**src/rtl/ad7606_emulator.sv**
```systemverilog
// ad7606_emulator
// Device-side model of an AD7606 parallel interface for loopback and bring-up
// builds. A CONVST rising edge starts an emulated conversion: BUSY is raised for
// CONV_CYCLES clocks and the eight channels captured at the start are then
// published to the result bank. The controller reads the results back one word
// per RD strobe while CS is low.
//
// Ports
//   sys_clk        system clock
//   rst_n          synchronous active-low reset (clears everything)
//   adc_reset      device RESET pin, active high (does not clear statistics)
//   adc_convst     conversion start pin
//   adc_cs_n       chip select pin, active low
//   adc_rd_n       read strobe pin, active low
//   adc_busy       BUSY, high for exactly CONV_CYCLES clocks per conversion
//   adc_data       parallel data bus, 16'h0000 while deselected
//   adc_data_oe    bus drive enable, follows the synchronized cs_n
//   pattern_en     1 = internal counting pattern, 0 = sample_in
//   sample_in      channel values, V1 = [15:0] ... V8 = [127:112]
//   conv_count     accepted conversions, wraps
//   overrun_count  CONVST edges ignored during BUSY, saturates at 255
//   fsm_state      debug view of the state register (0 idle, 1 conv, 2 ready)
//
// Read protocol: every pin is synchronized with two flops and edges are taken
// on the synchronized copies. With cs_n low, a falling rd_n edge loads
// adc_data from result[ptr] and the following rising rd_n edge advances ptr.
// A rising cs_n edge or the end of a conversion returns ptr to V1.
module ad7606_emulator #(
  parameter int FPGA_CLOCK_FREQ = 100,
  parameter int CONV_TIME_NS    = 4000
) (
  input  logic         sys_clk,
  input  logic         rst_n,
  input  logic         adc_reset,
  input  logic         adc_convst,
  input  logic         adc_cs_n,
  input  logic         adc_rd_n,
  output logic         adc_busy,
  output logic [15:0]  adc_data,
  output logic         adc_data_oe,
  input  logic         pattern_en,
  input  logic [127:0] sample_in,
  output logic [15:0]  conv_count,
  output logic [7:0]   overrun_count,
  output logic [1:0]   fsm_state
);

  localparam int CONV_RAW    = CONV_TIME_NS * FPGA_CLOCK_FREQ / 1000;
  localparam int CONV_CYCLES = (CONV_RAW < 1) ? 1 : CONV_RAW;
  localparam int CNT_W       = $clog2(CONV_CYCLES + 1);

  // Bit 0 of the encoding is BUSY itself, so adc_busy comes straight off a flop.
  typedef enum logic [1:0] {
    ST_IDLE  = 2'b00,
    ST_CONV  = 2'b01,
    ST_READY = 2'b10
  } state_t;

  state_t state_q, state_d;

  // [0] first sync flop, [1] synchronized copy, [2] previous synchronized value
  logic [2:0] convst_sr, cs_sr, rd_sr;
  logic [1:0] reset_sr;

  logic convst_rise, cs_rise, rd_rise, rd_fall, dev_reset;
  logic accept, overrun_ev, eoc;

  logic [CNT_W-1:0] cnt_q;
  logic [2:0]       ptr;
  logic [11:0]      pat_cnt;
  logic [15:0]      cap_bank [8];
  logic [15:0]      res_bank [8];

  // Synchronizers; reset values match the idle level of each pin so no
  // spurious edge is seen when reset releases.
  always_ff @(posedge sys_clk) begin
    if (!rst_n) begin
      convst_sr <= 3'b000;
      cs_sr     <= 3'b111;
      rd_sr     <= 3'b111;
      reset_sr  <= 2'b00;
    end else begin
      convst_sr <= {convst_sr[1:0], adc_convst};
      cs_sr     <= {cs_sr[1:0], adc_cs_n};
      rd_sr     <= {rd_sr[1:0], adc_rd_n};
      reset_sr  <= {reset_sr[0], adc_reset};
    end
  end

  assign convst_rise = convst_sr[1] & ~convst_sr[2];
  assign cs_rise     = cs_sr[1] & ~cs_sr[2];
  assign rd_rise     = rd_sr[1] & ~rd_sr[2];
  assign rd_fall     = ~rd_sr[1] & rd_sr[2];
  assign dev_reset   = reset_sr[1];

  // State register
  always_ff @(posedge sys_clk) begin
    if (!rst_n || dev_reset) begin
      state_q <= ST_IDLE;
    end else begin
      state_q <= state_d;
    end
  end

  // Next-state logic
  always_comb begin
    state_d = state_q;
    case (state_q)
      ST_IDLE, ST_READY: if (convst_rise) state_d = ST_CONV;
      ST_CONV:           if (cnt_q == CNT_W'(1)) state_d = ST_READY;
      default:           state_d = ST_IDLE;
    endcase
  end

  // Output / event decode
  always_comb begin
    adc_busy   = state_q[0];
    fsm_state  = state_q;
    accept     = (state_q != ST_CONV) && convst_rise && !dev_reset;
    overrun_ev = (state_q == ST_CONV) && convst_rise && !dev_reset;
    eoc        = (state_q == ST_CONV) && (cnt_q == CNT_W'(1));
  end

  // Datapath: banks, counters, read pointer and data bus
  always_ff @(posedge sys_clk) begin
    if (!rst_n) begin
      cnt_q         <= '0;
      ptr           <= 3'd0;
      pat_cnt       <= 12'd0;
      conv_count    <= 16'd0;
      overrun_count <= 8'd0;
      adc_data      <= 16'h0000;
      adc_data_oe   <= 1'b0;
      for (int i = 0; i < 8; i++) begin
        cap_bank[i] <= 16'h0000;
        res_bank[i] <= 16'h0000;
      end
    end else begin
      adc_data_oe <= ~cs_sr[1];
      if (dev_reset) begin
        // Device reset aborts any conversion; statistics survive it.
        cnt_q    <= '0;
        ptr      <= 3'd0;
        adc_data <= 16'h0000;
        for (int i = 0; i < 8; i++) begin
          cap_bank[i] <= 16'h0000;
          res_bank[i] <= 16'h0000;
        end
      end else begin
        if (accept) begin
          for (int i = 0; i < 8; i++) begin
            cap_bank[i] <= pattern_en ? {pat_cnt, 4'(i + 1)} : sample_in[16*i +: 16];
          end
          cnt_q      <= CNT_W'(CONV_CYCLES);
          conv_count <= conv_count + 16'd1;
          pat_cnt    <= pat_cnt + 12'd1;
        end else if (state_q == ST_CONV && cnt_q != '0) begin
          cnt_q <= cnt_q - CNT_W'(1);
        end

        if (overrun_ev && overrun_count != 8'hFF) begin
          overrun_count <= overrun_count + 8'd1;
        end

        // End of conversion outranks both pointer updates from the bus.
        if (eoc) begin
          for (int i = 0; i < 8; i++) begin
            res_bank[i] <= cap_bank[i];
          end
          ptr <= 3'd0;
        end else if (cs_rise) begin
          ptr <= 3'd0;
        end else if (rd_rise && !cs_sr[1]) begin
          ptr <= ptr + 3'd1;
        end

        if (cs_sr[1]) begin
          adc_data <= 16'h0000;
        end else if (rd_fall) begin
          adc_data <= (state_q == ST_IDLE) ? 16'h0000 : res_bank[ptr];
        end
      end
    end
  end

endmodule

```
**config.mk**
```make
export PLATFORM = asap7
export DESIGN_NAME = ad7606_emulator
export DESIGN_NICKNAME = d
export VERILOG_FILES = /design/src/rtl/ad7606_emulator.sv
export SDC_FILE = /design/constraint.sdc
export NUM_CORES = 1
export LEC_CHECK = 0
export BUFFER_PORTS_ARGS = -buffer_cell BUFx2_ASAP7_75t_R
export CAP_MARGIN = 30
export CORE_MARGIN = 1
export CORE_UTILIZATION = 52
export CORNER = BC
export DETAILED_ROUTE_END_ITERATION = 8
export GPL_ROUTABILITY_DRIVEN = 0
export GPL_TIMING_DRIVEN = 0
export PLACE_DENSITY = 0.77
export SLEW_MARGIN = 20
export SYNTH_ARGS = -nofsm -noshare
export SYNTH_HDL_FRONTEND = slang
export SYNTH_SLANG_ARGS = --single-unit
```
**constraint.sdc**
```tcl
# times in ps, capacitances in fF
create_clock -name sys_clk -period 200 [get_ports sys_clk]
set_input_delay 40 -clock sys_clk [delete_from_list [all_inputs] [get_ports sys_clk]]
set_output_delay 40 -clock sys_clk [all_outputs]
set_load 0.5 [all_outputs]
```
**asap7_excerpts/config.mk**
```make
# Excerpt of asap7/config.mk
# The design's config.mk overrides what is set with ?=.
export DONT_USE_CELLS          = *x1p*_ASAP7* *xp*_ASAP7*
export DONT_USE_CELLS          += SDF* ICG*
export IO_PLACER_H             ?= M4
export IO_PLACER_V             ?= M5
export PLACE_DENSITY ?= 0.60
export MIN_ROUTING_LAYER       ?= M2
export MIN_CLK_ROUTING_LAYER   ?= M4
export MAX_ROUTING_LAYER       ?= M7
```
**asap7_excerpts/tech.lef**
```lef
# Excerpt of asap7/lef/asap7_tech_1x_201209.lef
LAYER M1
  TYPE ROUTING ;
  DIRECTION VERTICAL ;
  PITCH 0.036 ;
  WIDTH 0.018 ;
END M1
LAYER M2
  TYPE ROUTING ;
  DIRECTION HORIZONTAL ;
  WIDTH 0.018 ;
  PITCH 0.045 0.036 ;
END M2
LAYER M3
  TYPE ROUTING ;
  DIRECTION VERTICAL ;
  PITCH 0.036 ;
  WIDTH 0.018 ;
END M3
LAYER M4
  TYPE ROUTING ;
  DIRECTION HORIZONTAL ;
  PITCH 0.048 ;
  WIDTH 0.024 ;
END M4
LAYER M5
  TYPE ROUTING ;
  DIRECTION VERTICAL ;
  PITCH 0.048 ;
  WIDTH 0.024 ;
END M5
LAYER M6
  TYPE ROUTING ;
  DIRECTION HORIZONTAL ;
  PITCH 0.064 ;
  WIDTH 0.032 ;
END M6
LAYER M7
  TYPE ROUTING ;
  DIRECTION VERTICAL ;
  PITCH 0.064 ;
  WIDTH 0.032 ;
  TYPE ROUTING ;
  DIRECTION VERTICAL ;
END M7
# Excerpt of asap7/lef/asap7sc7p5t_28_R_1x_220121a.lef
SITE asap7sc7p5t
  CLASS CORE ;
  SIZE 0.054 BY 0.270 ;
END asap7sc7p5t
```
**asap7_excerpts/setRC.tcl**
```tcl
# Excerpt of asap7/setRC.tcl
# Resistance in kohm and capacitance in fF, per um of wire. Final timing uses extracted values instead.
set_layer_rc -layer M2 -resistance 4.62311E-02 -capacitance 1.84542E-01
set_layer_rc -layer M3 -resistance 3.63251E-02 -capacitance 1.53955E-01
set_layer_rc -layer M4 -resistance 2.03083E-02 -capacitance 1.89434E-01
set_layer_rc -layer M5 -resistance 1.93005E-02 -capacitance 1.71593E-01
set_layer_rc -layer M6 -resistance 1.18619E-02 -capacitance 1.76146E-01
set_layer_rc -layer M7 -resistance 1.25311E-02 -capacitance 1.47030E-01
set_wire_rc -signal -resistance 3.23151E-02 -capacitance 1.73323E-01
set_wire_rc -clock -resistance 5.13971E-02 -capacitance 1.44549E-01
```
**asap7_excerpts/cells.lib**
```liberty
/* Parts of the Liberty data used for synthesis and timing (excerpt, values as in the source). It
   holds, for a selection of cell families, the type with the most instances after synthesis of run
   1. Some cells of the worst setup path after layout of run 1 are included. Some of that path's
   arcs have their delay table, in full. Units and nominal conditions, the same in each file, are
   given once. Everything else is left out. */
/* asap7/lib/NLDM/asap7sc7p5t_INVBUF_RVT_FF_nldm_220122.lib.gz */
library (asap7sc7p5t_INVBUF_RVT_FF_nldm_211120) {
  delay_model : table_lookup;
  capacitive_load_unit (1,ff);
  leakage_power_unit : "1pW";
  time_unit : "1ps";
  voltage_unit : "1V";
  nom_temperature : 0;
  nom_voltage : 0.77;
  operating_conditions (PVT_0P77V_0C) {
    process : 1;
    temperature : 0;
    voltage : 0.77;
  }
  cell (INVx1_ASAP7_75t_R) {
    area : 0.04374;
    leakage_power () {
      value : 32.6162;
    }
    pin (Y) {
      direction : output;
      function : "!A";
      max_capacitance : 46.08;
    }
    pin (A) {
      direction : input;
      capacitance : 0.683716;
    }
  }
}
/* asap7/lib/NLDM/asap7sc7p5t_OA_RVT_FF_nldm_211120.lib.gz */
library (asap7sc7p5t_OA_RVT_FF_nldm_211120) {
  cell (OAI22x1_ASAP7_75t_R) {
    area : 0.1458;
    leakage_power () {
      value : 120.078;
    }
    pin (Y) {
      direction : output;
      function : "(!A1 * !A2) + (!B1 * !B2)";
      max_capacitance : 46.08;
    }
    pin (A1) {
      direction : input;
      capacitance : 1.19764;
    }
    pin (A2) {
      direction : input;
      capacitance : 1.33519;
    }
    pin (B1) {
      direction : input;
      capacitance : 1.10439;
    }
    pin (B2) {
      direction : input;
      capacitance : 1.24926;
    }
  }
}
/* asap7/lib/NLDM/asap7sc7p5t_SIMPLE_RVT_FF_nldm_211120.lib.gz */
library (asap7sc7p5t_SIMPLE_RVT_FF_nldm_250407) {
  lu_table_template (delay_template_7x7) {
    variable_1 : input_net_transition;
    variable_2 : total_output_net_capacitance;
  }
  cell (NAND2x1_ASAP7_75t_R) {
    area : 0.08748;
    pin (Y) {
      direction : output;
      function : "(!A) + (!B)";
      max_capacitance : 46.08;
      timing () {
        related_pin : "B";
        timing_sense : negative_unate;
        timing_type : combinational;
        cell_fall (delay_template_7x7) {
          index_1 ("5, 10, 20, 40, 80, 160, 320");
          index_2 ("0.72, 1.44, 2.88, 5.76, 11.52, 23.04, 46.08");
          values ( \
            "5.07962, 6.60964, 9.56679, 15.401, 26.994, 50.1675, 96.4414", \
            "6.2146, 8.04685, 11.0664, 16.9149, 28.5445, 51.6913, 98.0291", \
            "7.52647, 9.95867, 13.8238, 19.9753, 31.6101, 54.7895, 101.113", \
            "9.01385, 12.2779, 17.3905, 25.3686, 37.7962, 60.9974, 107.375", \
            "10.4924, 14.7092, 21.5665, 32.2384, 48.427, 73.4517, 119.847", \
            "11.2839, 16.9624, 26.0131, 40.2937, 61.8858, 94.5008, 144.766", \
            "10.0819, 17.6799, 29.8127, 48.5209, 77.6413, 121.129, 186.739" \
          );
        }
      }
    }
    pin (A) {
      direction : input;
      capacitance : 1.07898;
    }
    pin (B) {
      direction : input;
      capacitance : 1.08055;
    }
  }
}
/* asap7/lib/NLDM/asap7sc7p5t_SEQ_RVT_FF_nldm_220123.lib */
library (asap7sc7p5t_SEQ_RVT_FF_nldm_220123) {
  lu_table_template (delay_template_7x7) {
    variable_1 : input_net_transition;
    variable_2 : total_output_net_capacitance;
  }
  cell (DFFHQNx1_ASAP7_75t_R) {
    area : 0.2916;
    leakage_power () {
      value : 150.698;
    }
    pin (QN) {
      direction : output;
      function : "IQN";
      max_capacitance : 46.08;
      timing () {
        related_pin : "CLK";
        timing_sense : non_unate;
        timing_type : rising_edge;
        cell_rise (delay_template_7x7) {
          index_1 ("5, 10, 20, 40, 80, 160, 320");
          index_2 ("0.72, 1.44, 2.88, 5.76, 11.52, 23.04, 46.08");
          values ( \
            "33.7549, 37.0862, 42.5329, 51.6495, 67.6078, 98.0141, 158.312", \
            "35.3278, 38.6193, 44.0722, 53.2093, 69.1807, 99.5755, 159.863", \
            "37.8917, 41.225, 46.6707, 55.7888, 71.7458, 102.15, 162.447", \
            "41.5975, 44.9369, 50.3807, 59.4977, 75.4545, 105.863, 166.15", \
            "46.4214, 49.7606, 55.2055, 64.3239, 80.2705, 110.691, 170.977", \
            "52.6827, 56.0193, 61.4665, 70.5944, 86.5556, 116.977, 177.287", \
            "60.1412, 63.481, 68.9239, 78.0464, 94.0076, 124.42, 184.711" \
          );
        }
      }
    }
    pin (CLK) {
      direction : input;
      capacitance : 0.52201;
    }
    pin (D) {
      direction : input;
      capacitance : 0.62135;
    }
    ff (IQN,IQNN) {
      clocked_on : "CLK";
      next_state : "!D";
    }
  }
}
```
* The excerpt's cells in the synthesized netlist of run 1
Cells by type:
- DFFHQNx1 | number 337, area 98.269 sq um
- INVx1 | number 213, area 9.317 sq um
- OAI22x1 | number 114, area 16.621 sq um
- NAND2x1 | number 21, area 1.837 sq um
- types not in the excerpt (32) | number 687, area 73.162 sq um
- total | number 1372, area 199.207 sq um

* Worst setup path after layout of run 1, arc by arc
With extracted wires. A load is pins plus wire; the timer also models wire resistance, so a delay can differ from the table's value at that load.
Launch: path type register to register, launch clock arrival 74.7 ps
Arc by arc:
- DFFHQNx1 | timing arc CLK -> QN, edge in and out rise -> rise, wire delay to the input 0.0 ps, slew at the input 12.1 ps, load capacitance 2.14 fF, arc delay 41.8 ps
- NAND2x1 | timing arc B -> Y, edge in and out rise -> fall, wire delay to the input 0.2 ps, slew at the input 21.8 ps, load capacitance 1.48 fF, arc delay 10.2 ps
- OR5x1 | timing arc C -> Y, edge in and out fall -> fall, wire delay to the input 0.2 ps, slew at the input 13.3 ps, load capacitance 3.29 fF, arc delay 40.6 ps
- OR3x1 | timing arc A -> Y, edge in and out fall -> fall, wire delay to the input 0.4 ps, slew at the input 25.6 ps, load capacitance 2.28 fF, arc delay 28.3 ps
- BUFx6f | timing arc A -> Y, edge in and out fall -> fall, wire delay to the input 0.2 ps, slew at the input 17.2 ps, load capacitance 13.45 fF, arc delay 19.6 ps
- BUFx6f | timing arc A -> Y, edge in and out fall -> fall, wire delay to the input 2.2 ps, slew at the input 17.7 ps, load capacitance 5.63 fF, arc delay 17.0 ps
- BUFx12f | timing arc A -> Y, edge in and out fall -> fall, wire delay to the input 0.6 ps, slew at the input 8.9 ps, load capacitance 7.99 fF, arc delay 13.9 ps
- AND3x1 | timing arc C -> Y, edge in and out fall -> fall, wire delay to the input 1.2 ps, slew at the input 8.7 ps, load capacitance 1.08 fF, arc delay 13.6 ps
- OA21x2 | timing arc A1 -> Y, edge in and out fall -> fall, wire delay to the input 0.1 ps, slew at the input 8.2 ps, load capacitance 0.81 fF, arc delay 16.6 ps
End of the path: arrival time 281.4 ps, data required time 268.7 ps, setup slack -12.7 ps

==> results.yml, run 1 <==
sta:
  rsz0062_at_grt: "yes"
  setup_viol: 143
  drv_slew: 0
  max_freq_ghz: 4.70
  worst_slew_pin_slew_ps: 59.8
  fin_ws_ps: -12.7
  final-hold-violation-count: 0
  period_needed_ps: 213
  fin_skew_ps: 5.53
  relSlewSlack_pct: 81.3
  period_share_pct: 106
  timing.hold.ws_ps: 4.03
  fin_tns_setup_ps: -911
setup_path:
  worstSetupEndpointType: "register"
  r2r-start: "cnt_q[7]"
  required_ps: 269
  r2r_setup_slack_ps: -13
  cp_max_fo: 10
  r2r_cells: 8
  crit_arrival_ps: 281
  start_kind: "register"
  reg2reg_to: "res_bank[0][7]"
  path_class: "register to register"
synth:
  synth.most_common_cell: "DFFHQNx1"
  syn_nets: 1507
  yosys-top-cells-count: "DFFHQNx1, INVx1, OAI22x1"
  synth_cells: 1372
  yosysUniqueCellTypes: 36
  synth_seq_area_share_pct: 49.3
  synth_seq_cells: 337
  syn_area_per_cell_um2: 0.145
  synth_ff_type: "DFFHQNx1"
  yosysTopAreaCell: "DFFHQNx1"
  synth_area_leaders: "DFFHQNx1, OAI22x1, AO221x1, INVx1, AND2x2"
  ys_async_sr_fraction_pct: 0
  syn_area_um2: 199
  yosys_warnings: 1
  yosys.area.top_type_share_pct: 49.3
placement:
  io_buffers: 178
  dp_hpwl_um: 3600
die:
  core_um2: 379
  pin_count: 179
  row_count: 72
  die_y_um: 21.6
  initial_core_util_pct: 52.6
  dieArea_um2: 465
  die_w_um: 21.6
route:
  route.m3.wl_um: 2600
  firstDrtPassIters: 4
  drt-m2-wl_um: 1760
  drt_iter0_drc: 408
  via_per_inst: 7.47
  vias: 15600
  routed.top_layer: "M5"
  wl_per_cell_um: 2.51
  routed_wl_um: 5250
  postRouteAntennaNets: 0
  m4_length_um: 711
  drc: 0
power_and_ir_drop:
  clkPwrFrac_pct: 41.4
  share_seq_of_total_power_pct: 50.7
  p_sw_w: 0.00113
  intPower_w: 0.00400
  power_leakage_nw: 176
  comb_power_share_pct: 7.9
  p_per_area_mw_per_mm2: 20100
  peakVddDrop_mv: 7.19
  switching_share_pct: 22.1
cells_and_area:
  drive_gt1_share_pct: 45.2
  area_growth_pct: 28.5
  nets: 2053
  diodes: 0
global_routing:
  grt_first_pass_wirelength_um: 7600
  grt_overflow: 0
  grt_pass1_vias: 14300
  grt_start_max_net_pins: 13
  track_usage_pct: 13.0
outcome:
  status: "complete, but fails checks"
  violations: "setup timing"
cts:
  tritoncts: "done"
  htreeDepth: 2
  clk_latency_ps: 76
  clock_path_buffers: 3
  clock-sinks: 337
  cts_buffers: 39
  ctsRootBufferMaster: "BUFx4"
  clk_pin_slew_ps: 15
worst_hold_path:
  min_path_cells: 4
  hold_path_class: "primary input to register"
  min_to: "cap_bank[0][13]"
  min_from: "sample_in[13]"
run:
  drv_cap: 0
[repair_timing]
action | 4_1_cts | 5_1_grt
setup endpoints to repair | 274 | 250
pin swaps | 5 | 25
gates cloned | 1 | 14
hold buffers | 245 | 30
hold endpoints to repair | 134 | 30
resized for setup | 29 | 98
setup buffers | 15 | 24
[logic make-up (layout without fill, tap and decap cells)]
group	after synthesis	in the layout	synth area share, %
AOI/OAI and AO/OA	433	433	27.0
xor gates and xnor gates	17	17	1.38
buffers and inverters	313	887	9.93
DFF	337	337	49.3
and+or+nand+nor	272	272	12.4
[metal layers]
| layer | track usage [%] | vias to the layer above |
|---|---|---|
| M2 | 29.8 | 8334 |
| M4 | 3.81 | 175 |
| M7 | 0 | - |
| M5 | 2.62 | 0 |
| M3 | 27.1 | 1206 |
| M6 | 0 | 0 |
| M1 | - | 5893 |
[worst max-delay path, cell delays in order (launching register included)]
cell and delay, ps:
DFFHQNx1 42, NAND2x1 10, OR5x1 41, OR3x1 28, BUFx6f 20, BUFx6f 17, BUFx12f 14, AND3x1 14
OA21x2 17
[worst max path at each step]
| stage | from | end | slack, ps | cells after the start |
|---|---|---|---|---|
| floorplan | cnt_q[5] | res_bank[1][10] | 0.5 | 7 |
| global placement | fsm_state[0] | cap_bank[3][28] | -31 | 6 |
| detailed placement | fsm_state[0] | cap_bank[3][28] | -35 | 6 |
| CTS | cnt_q[3] | res_bank[6][9] | -11 | 7 |
| global route | cnt_q[4] | res_bank[0][7] | -18 | 8 |
| finish | cnt_q[7] | res_bank[0][7] | -13 | 8 |
[cell type report]
| type | count | area (um2) |
|---|---|---|
| plain buffers | 96 | 11.9 |
| repair buffers | 507 | 40.0 |
| inverters | 215 | 9.55 |
| multi-input cells | 722 | 82.0 |
| flip-flops and latches | 337 | 98.4 |
| well taps | 144 | 4.20 |
| clock buffers | 67 | 9.77 |
| clock inverters | 2 | 0.146 |
| fillers | 1810 | 123 |
[power by group through the flow]
stage	clock network [W]	registers, W	logic (W)
CTS	0.00211	0.00260	0.000377
global placement	0	0.00268	0.000261
floorplan	0	0.00268	0.000164
finish	0.00212	0.00260	0.000406
global route	0.00220	0.00260	0.000420
detailed placement	0	0.00268	0.000263
[through the flow]
step / power, W / cells / util [%] / cell area (um2) / worst slack (ps)
4_1_cts: 0.00510 / 2024 / 65.1 / 247 / -11.0
5_1_grt: 0.00523 / 2090 / 67.5 / 256 / -17.5
3_5_place_dp: 0.00295 / 1694 / 57.1 / 216 / -35.1
6_report: 0.00513 / 2090 / 67.5 / 256 / -12.7
3_3_place_gp: 0.00294 / 1694 / 57.1 / 216 / -31.2
2_1_floorplan: 0.00284 / 1372 / - / 199 / 0.509
[cells in the final DEF (no fill, tap or decap), types with 11 or more instances in the layout]
| master | Yosys | final |
|---|---|---|
| OAI21x1 | 30 | 30 |
| BUFx6f | 6 | 18 |
| INVx1 | 213 | 210 |
| OR4x1 | 12 | 11 |
| BUFx4f | 1 | 29 |
| BUFx8 | 0 | 35 |
| NOR2x1 | 24 | 24 |
| AO221x1 | 86 | 86 |
| BUFx12f | 13 | 27 |
| BUFx2 | 63 | 509 |
| XNOR2x2 | 14 | 14 |
| AO32x1 | 32 | 32 |
| BUFx3 | 15 | 44 |
| AO21x1 | 85 | 84 |
| NAND2x1 | 21 | 19 |
| AND3x1 | 48 | 47 |
| AND2x2 | 98 | 97 |
| DFFHQNx1 | 337 | 328 |
| OA21x2 | 48 | 48 |
| AO22x1 | 30 | 30 |
| OAI22x1 | 114 | 114 |
| OR3x1 | 36 | 35 |
[flip-flops by register name, summed over array words and instances (netlist names), named ones only]
register       cells
ptr                3
res_bank         128
reset_sr           2
cnt_q              9
adc_data          16
cs_sr              3
convst_sr          3
conv_count        16
rd_sr              3
fsm_state          2
cap_bank         128
overrun_count      8
adc_data_oe        1
pat_cnt           12
No activity file was read; power rests on OpenSTA's default activity.
==> run 2: changes to the inputs <==
Clock period 200 ps to 190 ps, I/O delays scaled along.
==> run 2 against run 1 <==
The flow still finishes with violations (setup timing). Core utilization increased by 0.35 points. Via count decreased by 0.44%. Global-route usage increased by 0.30 points. Critical endpoint is now cap_bank[0][6]. Largest cell class unchanged.
==> results.yml, run 2 (synthesis results as in run 1) <==
outcome:
  status: "complete, but fails checks"
  violations: "setup timing"
sta:
  rsz0062_at_grt: "yes"
  final-hold-violation-count: 0
  period_needed_ps: 208
  relSlewSlack_pct: 81.7
  fin_ws_ps: -17.7
  period_share_pct: 109
  worst_slew_pin_slew_ps: 58.4
  fin_skew_ps: 5.57
  drv_slew: 0
  setup_viol: 265
  max_freq_ghz: 4.82
global_routing:
  gr-usage-m2_pct: 29.7
  track_usage_pct: 13.3
  grt_overflow: 0
  grt_start_max_net_pins: 13
  grt_first_pass_wirelength_um: 7790
  m4_usage_pct: 3.70
  grt_busiest_layer: "M2"
  grt_pass1_vias: 14700
  use_m3_pct: 28.2
die:
  pin_count: 179
  die_y_um: 21.6
  die_w_um: 21.6
  row_count: 72
  core_um2: 379
  dieArea_um2: 465
  initial_core_util_pct: 52.6
placement:
  postPlaceCellArea_um2: 217
  dp_hpwl_um: 3600
  dpl_worst_slack_ps: -38.7
  io_buffers: 178
cts:
  htreeDepth: 2
  clock_path_buffers: 3
  clk_pin_slew_ps: 13
  cts_buffers: 39
  clock-sinks: 337
  ctsRootBufferMaster: "BUFx4"
  clk_latency_ps: 73
  tritoncts: "done"
power_and_ir_drop:
  peakVddDrop_mv: 7.13
  power_leakage_nw: 179
  p_per_area_mw_per_mm2: 21100
  p_total_w: 0.00542
cells_and_area:
  diodes: 0
  drive_gt1_share_pct: 45.5
  final_cell_mix: "BUFx2, DFFHQNx1, INVx1"
  nets: 2053
  final_common_cell: "BUFx2"
  largest_registers: "cap_bank: 128 flops, res_bank: 128 flops"
  area_growth_pct: 29.1
  stdcell_area_um2: 257
route:
  firstDrtPassIters: 4
  via_per_inst: 7.44
  wl_per_cell_um: 2.50
  routed_wl_um: 5220
  drc: 0
  vias: 15500
  drt-m2-wl_um: 1750
  route.m3.wl_um: 2590
  m4_length_um: 680
  drt_iter0_drc: 417
  postRouteAntennaNets: 0
setup_path:
  r2r_setup_slack_ps: -18
  crit_arrival_ps: 274
  slowest_delay_ps: 51
  cp_common_cell: "BUFx6f"
  cp_max_fo: 5
  start_kind: "register"
  required_ps: 256
  crit_start: "fsm_state[0]"
  worstSetupEndpointType: "register"
  path_class: "register to register"
  cp_cell_sequence: "INVx5, BUFx3, AOI211x1, AND3x2, BUFx6f, BUFx6f, AO32x1, OA21x2"
  slowest_stage: "DFFHQNx2"
  r2r-start: "fsm_state[0]"
worst_hold_path:
  hold_path_class: "primary input to register"
  min_from: "sample_in[123]"
run:
  drv_cap: 0
==> run 2: cell types whose count changed in the layout (fill, tap and decap cells not counted), moves of 3 or more <==
cell and change:
AND3x2 -4, AND3x4 +5, BUFx12 +3, BUFx2 -30
BUFx3 +26, NOR2x1 -6, NOR2x2 +6
==> run 2: area by class of cell <==
cell class                      count  area, um2
Multi-Input combinational cell    722       83.0
Timing Repair Buffer              505       40.1
Sequential cell                   337       98.4
Clock buffer                       67       9.99
Tap cell                          144       4.20
Buffer                             97       11.9
Timing Repair inverter              1     0.0729
Inverter                          215       9.55
Fill cell                        1791        122
==> run 2: critical path: cells and delay by family (launching register included) <==
kind,cells,cell delay [ps]
compound gates,3,60
buf+inv,4,59
flops,1,51
simple gates,1,26
==> run 2: path summary, 6_finish.rpt <==
path,cells past startpoint,end
max,8,cap_bank[0][6]
min reg2reg,1,rd_sr[1]
max reg2reg,8,cap_bank[0][6]
min,4,cap_bank[3][27]
==> run 2: routing by layer <==
metal / vias to the layer above / share of wire [%]
M1: 5891 / -
M2: 8263 / 34
M3: 1193 / 50
M4: 191 / 13
M5: 2 / 3.6
M6: 0 / 0.038
M7: - / 0
==> run 2: report_power, final <==
group / internal, W / total [W] / switching, W
Combinational: 0.000227 / 0.000423 / 0.000196
Sequential: 0.00272 / 0.00274 / 0.0000223
Clock: 0.00129 / 0.00226 / 0.000963
==> run 2: per-stage QoR <==
stage | std cells | hold WS, ps | TNS (ps) | util (%)
3_3_place_gp | 1694 | 30.7 | -6984 | 57.3
6_report | 2088 | 2.62 | -2849 | 67.9
4_1_cts | 2049 | 0.282 | -2978 | 66.5
3_5_place_dp | 1694 | 30.9 | -7228 | 57.3
2_1_floorplan | 1372 | 30.4 | -909 | -
5_1_grt | 2088 | -0.440 | -3938 | 67.9
==> run 2: repair_timing <==
item                                   in CTS  in global routing
setup endpoints to repair                 284                291
gates resized for setup                    76                 51
endpoints found under the hold margin     134                 11
setup buffers                              32                 28
cloned                                     12                  3
hold buffers                              244                 11
pin swaps                                  28                 41
==> run 3: changes to the inputs <==
Settings changed: CORE_ASPECT_RATIO set to 1.1, CTS_BUF_LIST set to BUFx4_ASAP7_75t_R BUFx8_ASAP7_75t_R, SKIP_CTS_REPAIR_TIMING set to 1.
==> run 3 against run 2 <==
The flow still finishes with violations (setup timing). Highest routed layer unchanged. Largest cell class unchanged. Wire length is 0.52% higher. Sequential share of layout area is 0.073 points higher. Largest power group unchanged. Clock power is 3% lower.
==> results.yml, run 3 (synthesis results as in run 1) <==
outcome:
  status: "complete, but fails checks"
  violations: "setup timing"
setup_path:
  r2r_setup_slack_ps: -29
  cp_common_cell: "BUFx12f"
  cp_cell_sequence: "NAND3x1, OR5x1, OR3x1, BUFx6f, BUFx12f, BUFx12f, OAI22x1"
  required_ps: 248
  worstSetupEndpointType: "register"
  crit_arrival_ps: 277
  r2r_cells: 7
  path_class: "register to register"
  start_kind: "register"
  cp_max_fo: 10
  reg2reg_to: "res_bank[6][7]"
  slowest_delay_ps: 49
  slowest_stage: "DFFHQNx2"
  r2r-start: "cnt_q[4]"
cells_and_area:
  diodes: 0
  nets: 2041
  area_growth_pct: 28.9
  final_common_cell: "BUFx2"
  final_cell_mix: "BUFx2, DFFHQNx1, INVx1"
  drive_gt1_share_pct: 45.4
  largest_registers: "cap_bank: 128 flops, res_bank: 128 flops"
  n_fill_cell: 1713
  finish.utilization_pct: 68.1
sta:
  setup_viol: 267
  max_freq_ghz: 4.57
  final-hold-violation-count: 0
  period_needed_ps: 219
  drv_slew: 0
  period_share_pct: 115
  rsz0062_at_grt: "yes"
  fin_skew_ps: 5.10
  fin_tns_setup_ps: -4340
  worst_slew_pin_slew_ps: 54.4
  relSlewSlack_pct: 83.0
  fin_ws_ps: -28.8
route:
  route.m3.wl_um: 2640
  drt-m2-wl_um: 1750
  via_per_inst: 7.38
  vias: 15400
  drt_iter0_drc: 411
  drc: 0
  postRouteAntennaNets: 0
  m4_length_um: 701
  wl_per_cell_um: 2.52
  firstDrtPassIters: 4
  routed_wl_um: 5240
die:
  core_um2: 377
  dieArea_um2: 465
  die_y_um: 22.5
  pin_count: 179
  row_count: 75
  die_w_um: 20.7
  initial_core_util_pct: 52.8
cts:
  clock_path_buffers: 3
  clk_pin_slew_ps: 13
  ctsRootBufferMaster: "BUFx4"
  htreeDepth: 2
  clock-sinks: 337
  tritoncts: "done"
  clk_latency_ps: 73
  cts_buffers: 38
worst_hold_path:
  hold_path_class: "primary input to register"
  min_path_cells: 4
  min_from: "sample_in[118]"
  min_to: "cap_bank[3][22]"
global_routing:
  grt_first_pass_wirelength_um: 7070
  grt_pass1_vias: 12800
  grt_overflow: 0
  track_usage_pct: 12.1
  grt_start_max_net_pins: 13
power_and_ir_drop:
  peakVddDrop_mv: 6.19
  p_per_area_mw_per_mm2: 20900
  power_leakage_nw: 178
run:
  drv_cap: 0
placement:
  io_buffers: 178
  dpl_worst_slack_ps: -35.0
  dp_hpwl_um: 3570
## run 3: critical path: cells and delay by family (launching register included)
family                 cells  cell delay [ps]
AO/OA/AOI/OAI              1               13
flip-flops                 1               49
AND/OR/NAND/NOR            3               78
buffers and inverters      3               51
## run 3: through the flow
step	hold WS, ps	power (W)	instance area, um2	cells
floorplan	30.4	0.00300	200	1372
detailed placement	30.6	0.00310	217	1700
finish	3.38	0.00536	257	2079
global placement	30.8	0.00310	217	1700
CTS	-27.5	0.00520	227	1763
global route	-0.0104	0.00544	257	2079
## run 3: layout make-up
type / count / area [um2] / share of cell area (%)
clock buffers: 61 / 9.43 / 3.67
repair buffers: 493 / 39.3 / 15.3
repair inverters: 1 / 0.0583 / 0.0227
well taps: 150 / 4.37 / 1.70
multi-input cells: 723 / 82.6 / 32.2
inverters: 215 / 9.56 / 3.72
plain buffers: 97 / 12.9 / 5.03
clock inverters: 2 / 0.117 / 0.0454
flip-flops and latches: 337 / 98.4 / 38.3
## run 3: report_power, final
part	switching [W]	internal, W
logic	0.000195	0.000230
registers	0.0000241	0.00272
clock network	0.000937	0.00125
## run 3: worst max-delay path by stage
stage / startpoint / to / cells after the start
2_1_floorplan: cnt_q[5] / res_bank[1][10] / 7
4_1_cts: fsm_state[0] / cap_bank[1][12] / 6
3_3_place_gp: fsm_state[0] / cap_bank[3][28] / 6
3_5_place_dp: fsm_state[0] / cap_bank[2][12] / 6
5_1_grt: cnt_q[1] / res_bank[1][8] / 7
6_report: cnt_q[4] / res_bank[6][7] / 7
## run 3: routing by layer
metal / up-vias / part of all wire (%) / track usage, %
M1: 5866 / - / -
M2: 8133 / 33 / 26.4
M3: 1181 / 50 / 25.2
M4: 165 / 13 / 4.71
M5: 5 / 2.9 / 2.77
M6: 0 / 0.095 / 0
M7: - / 0 / 0
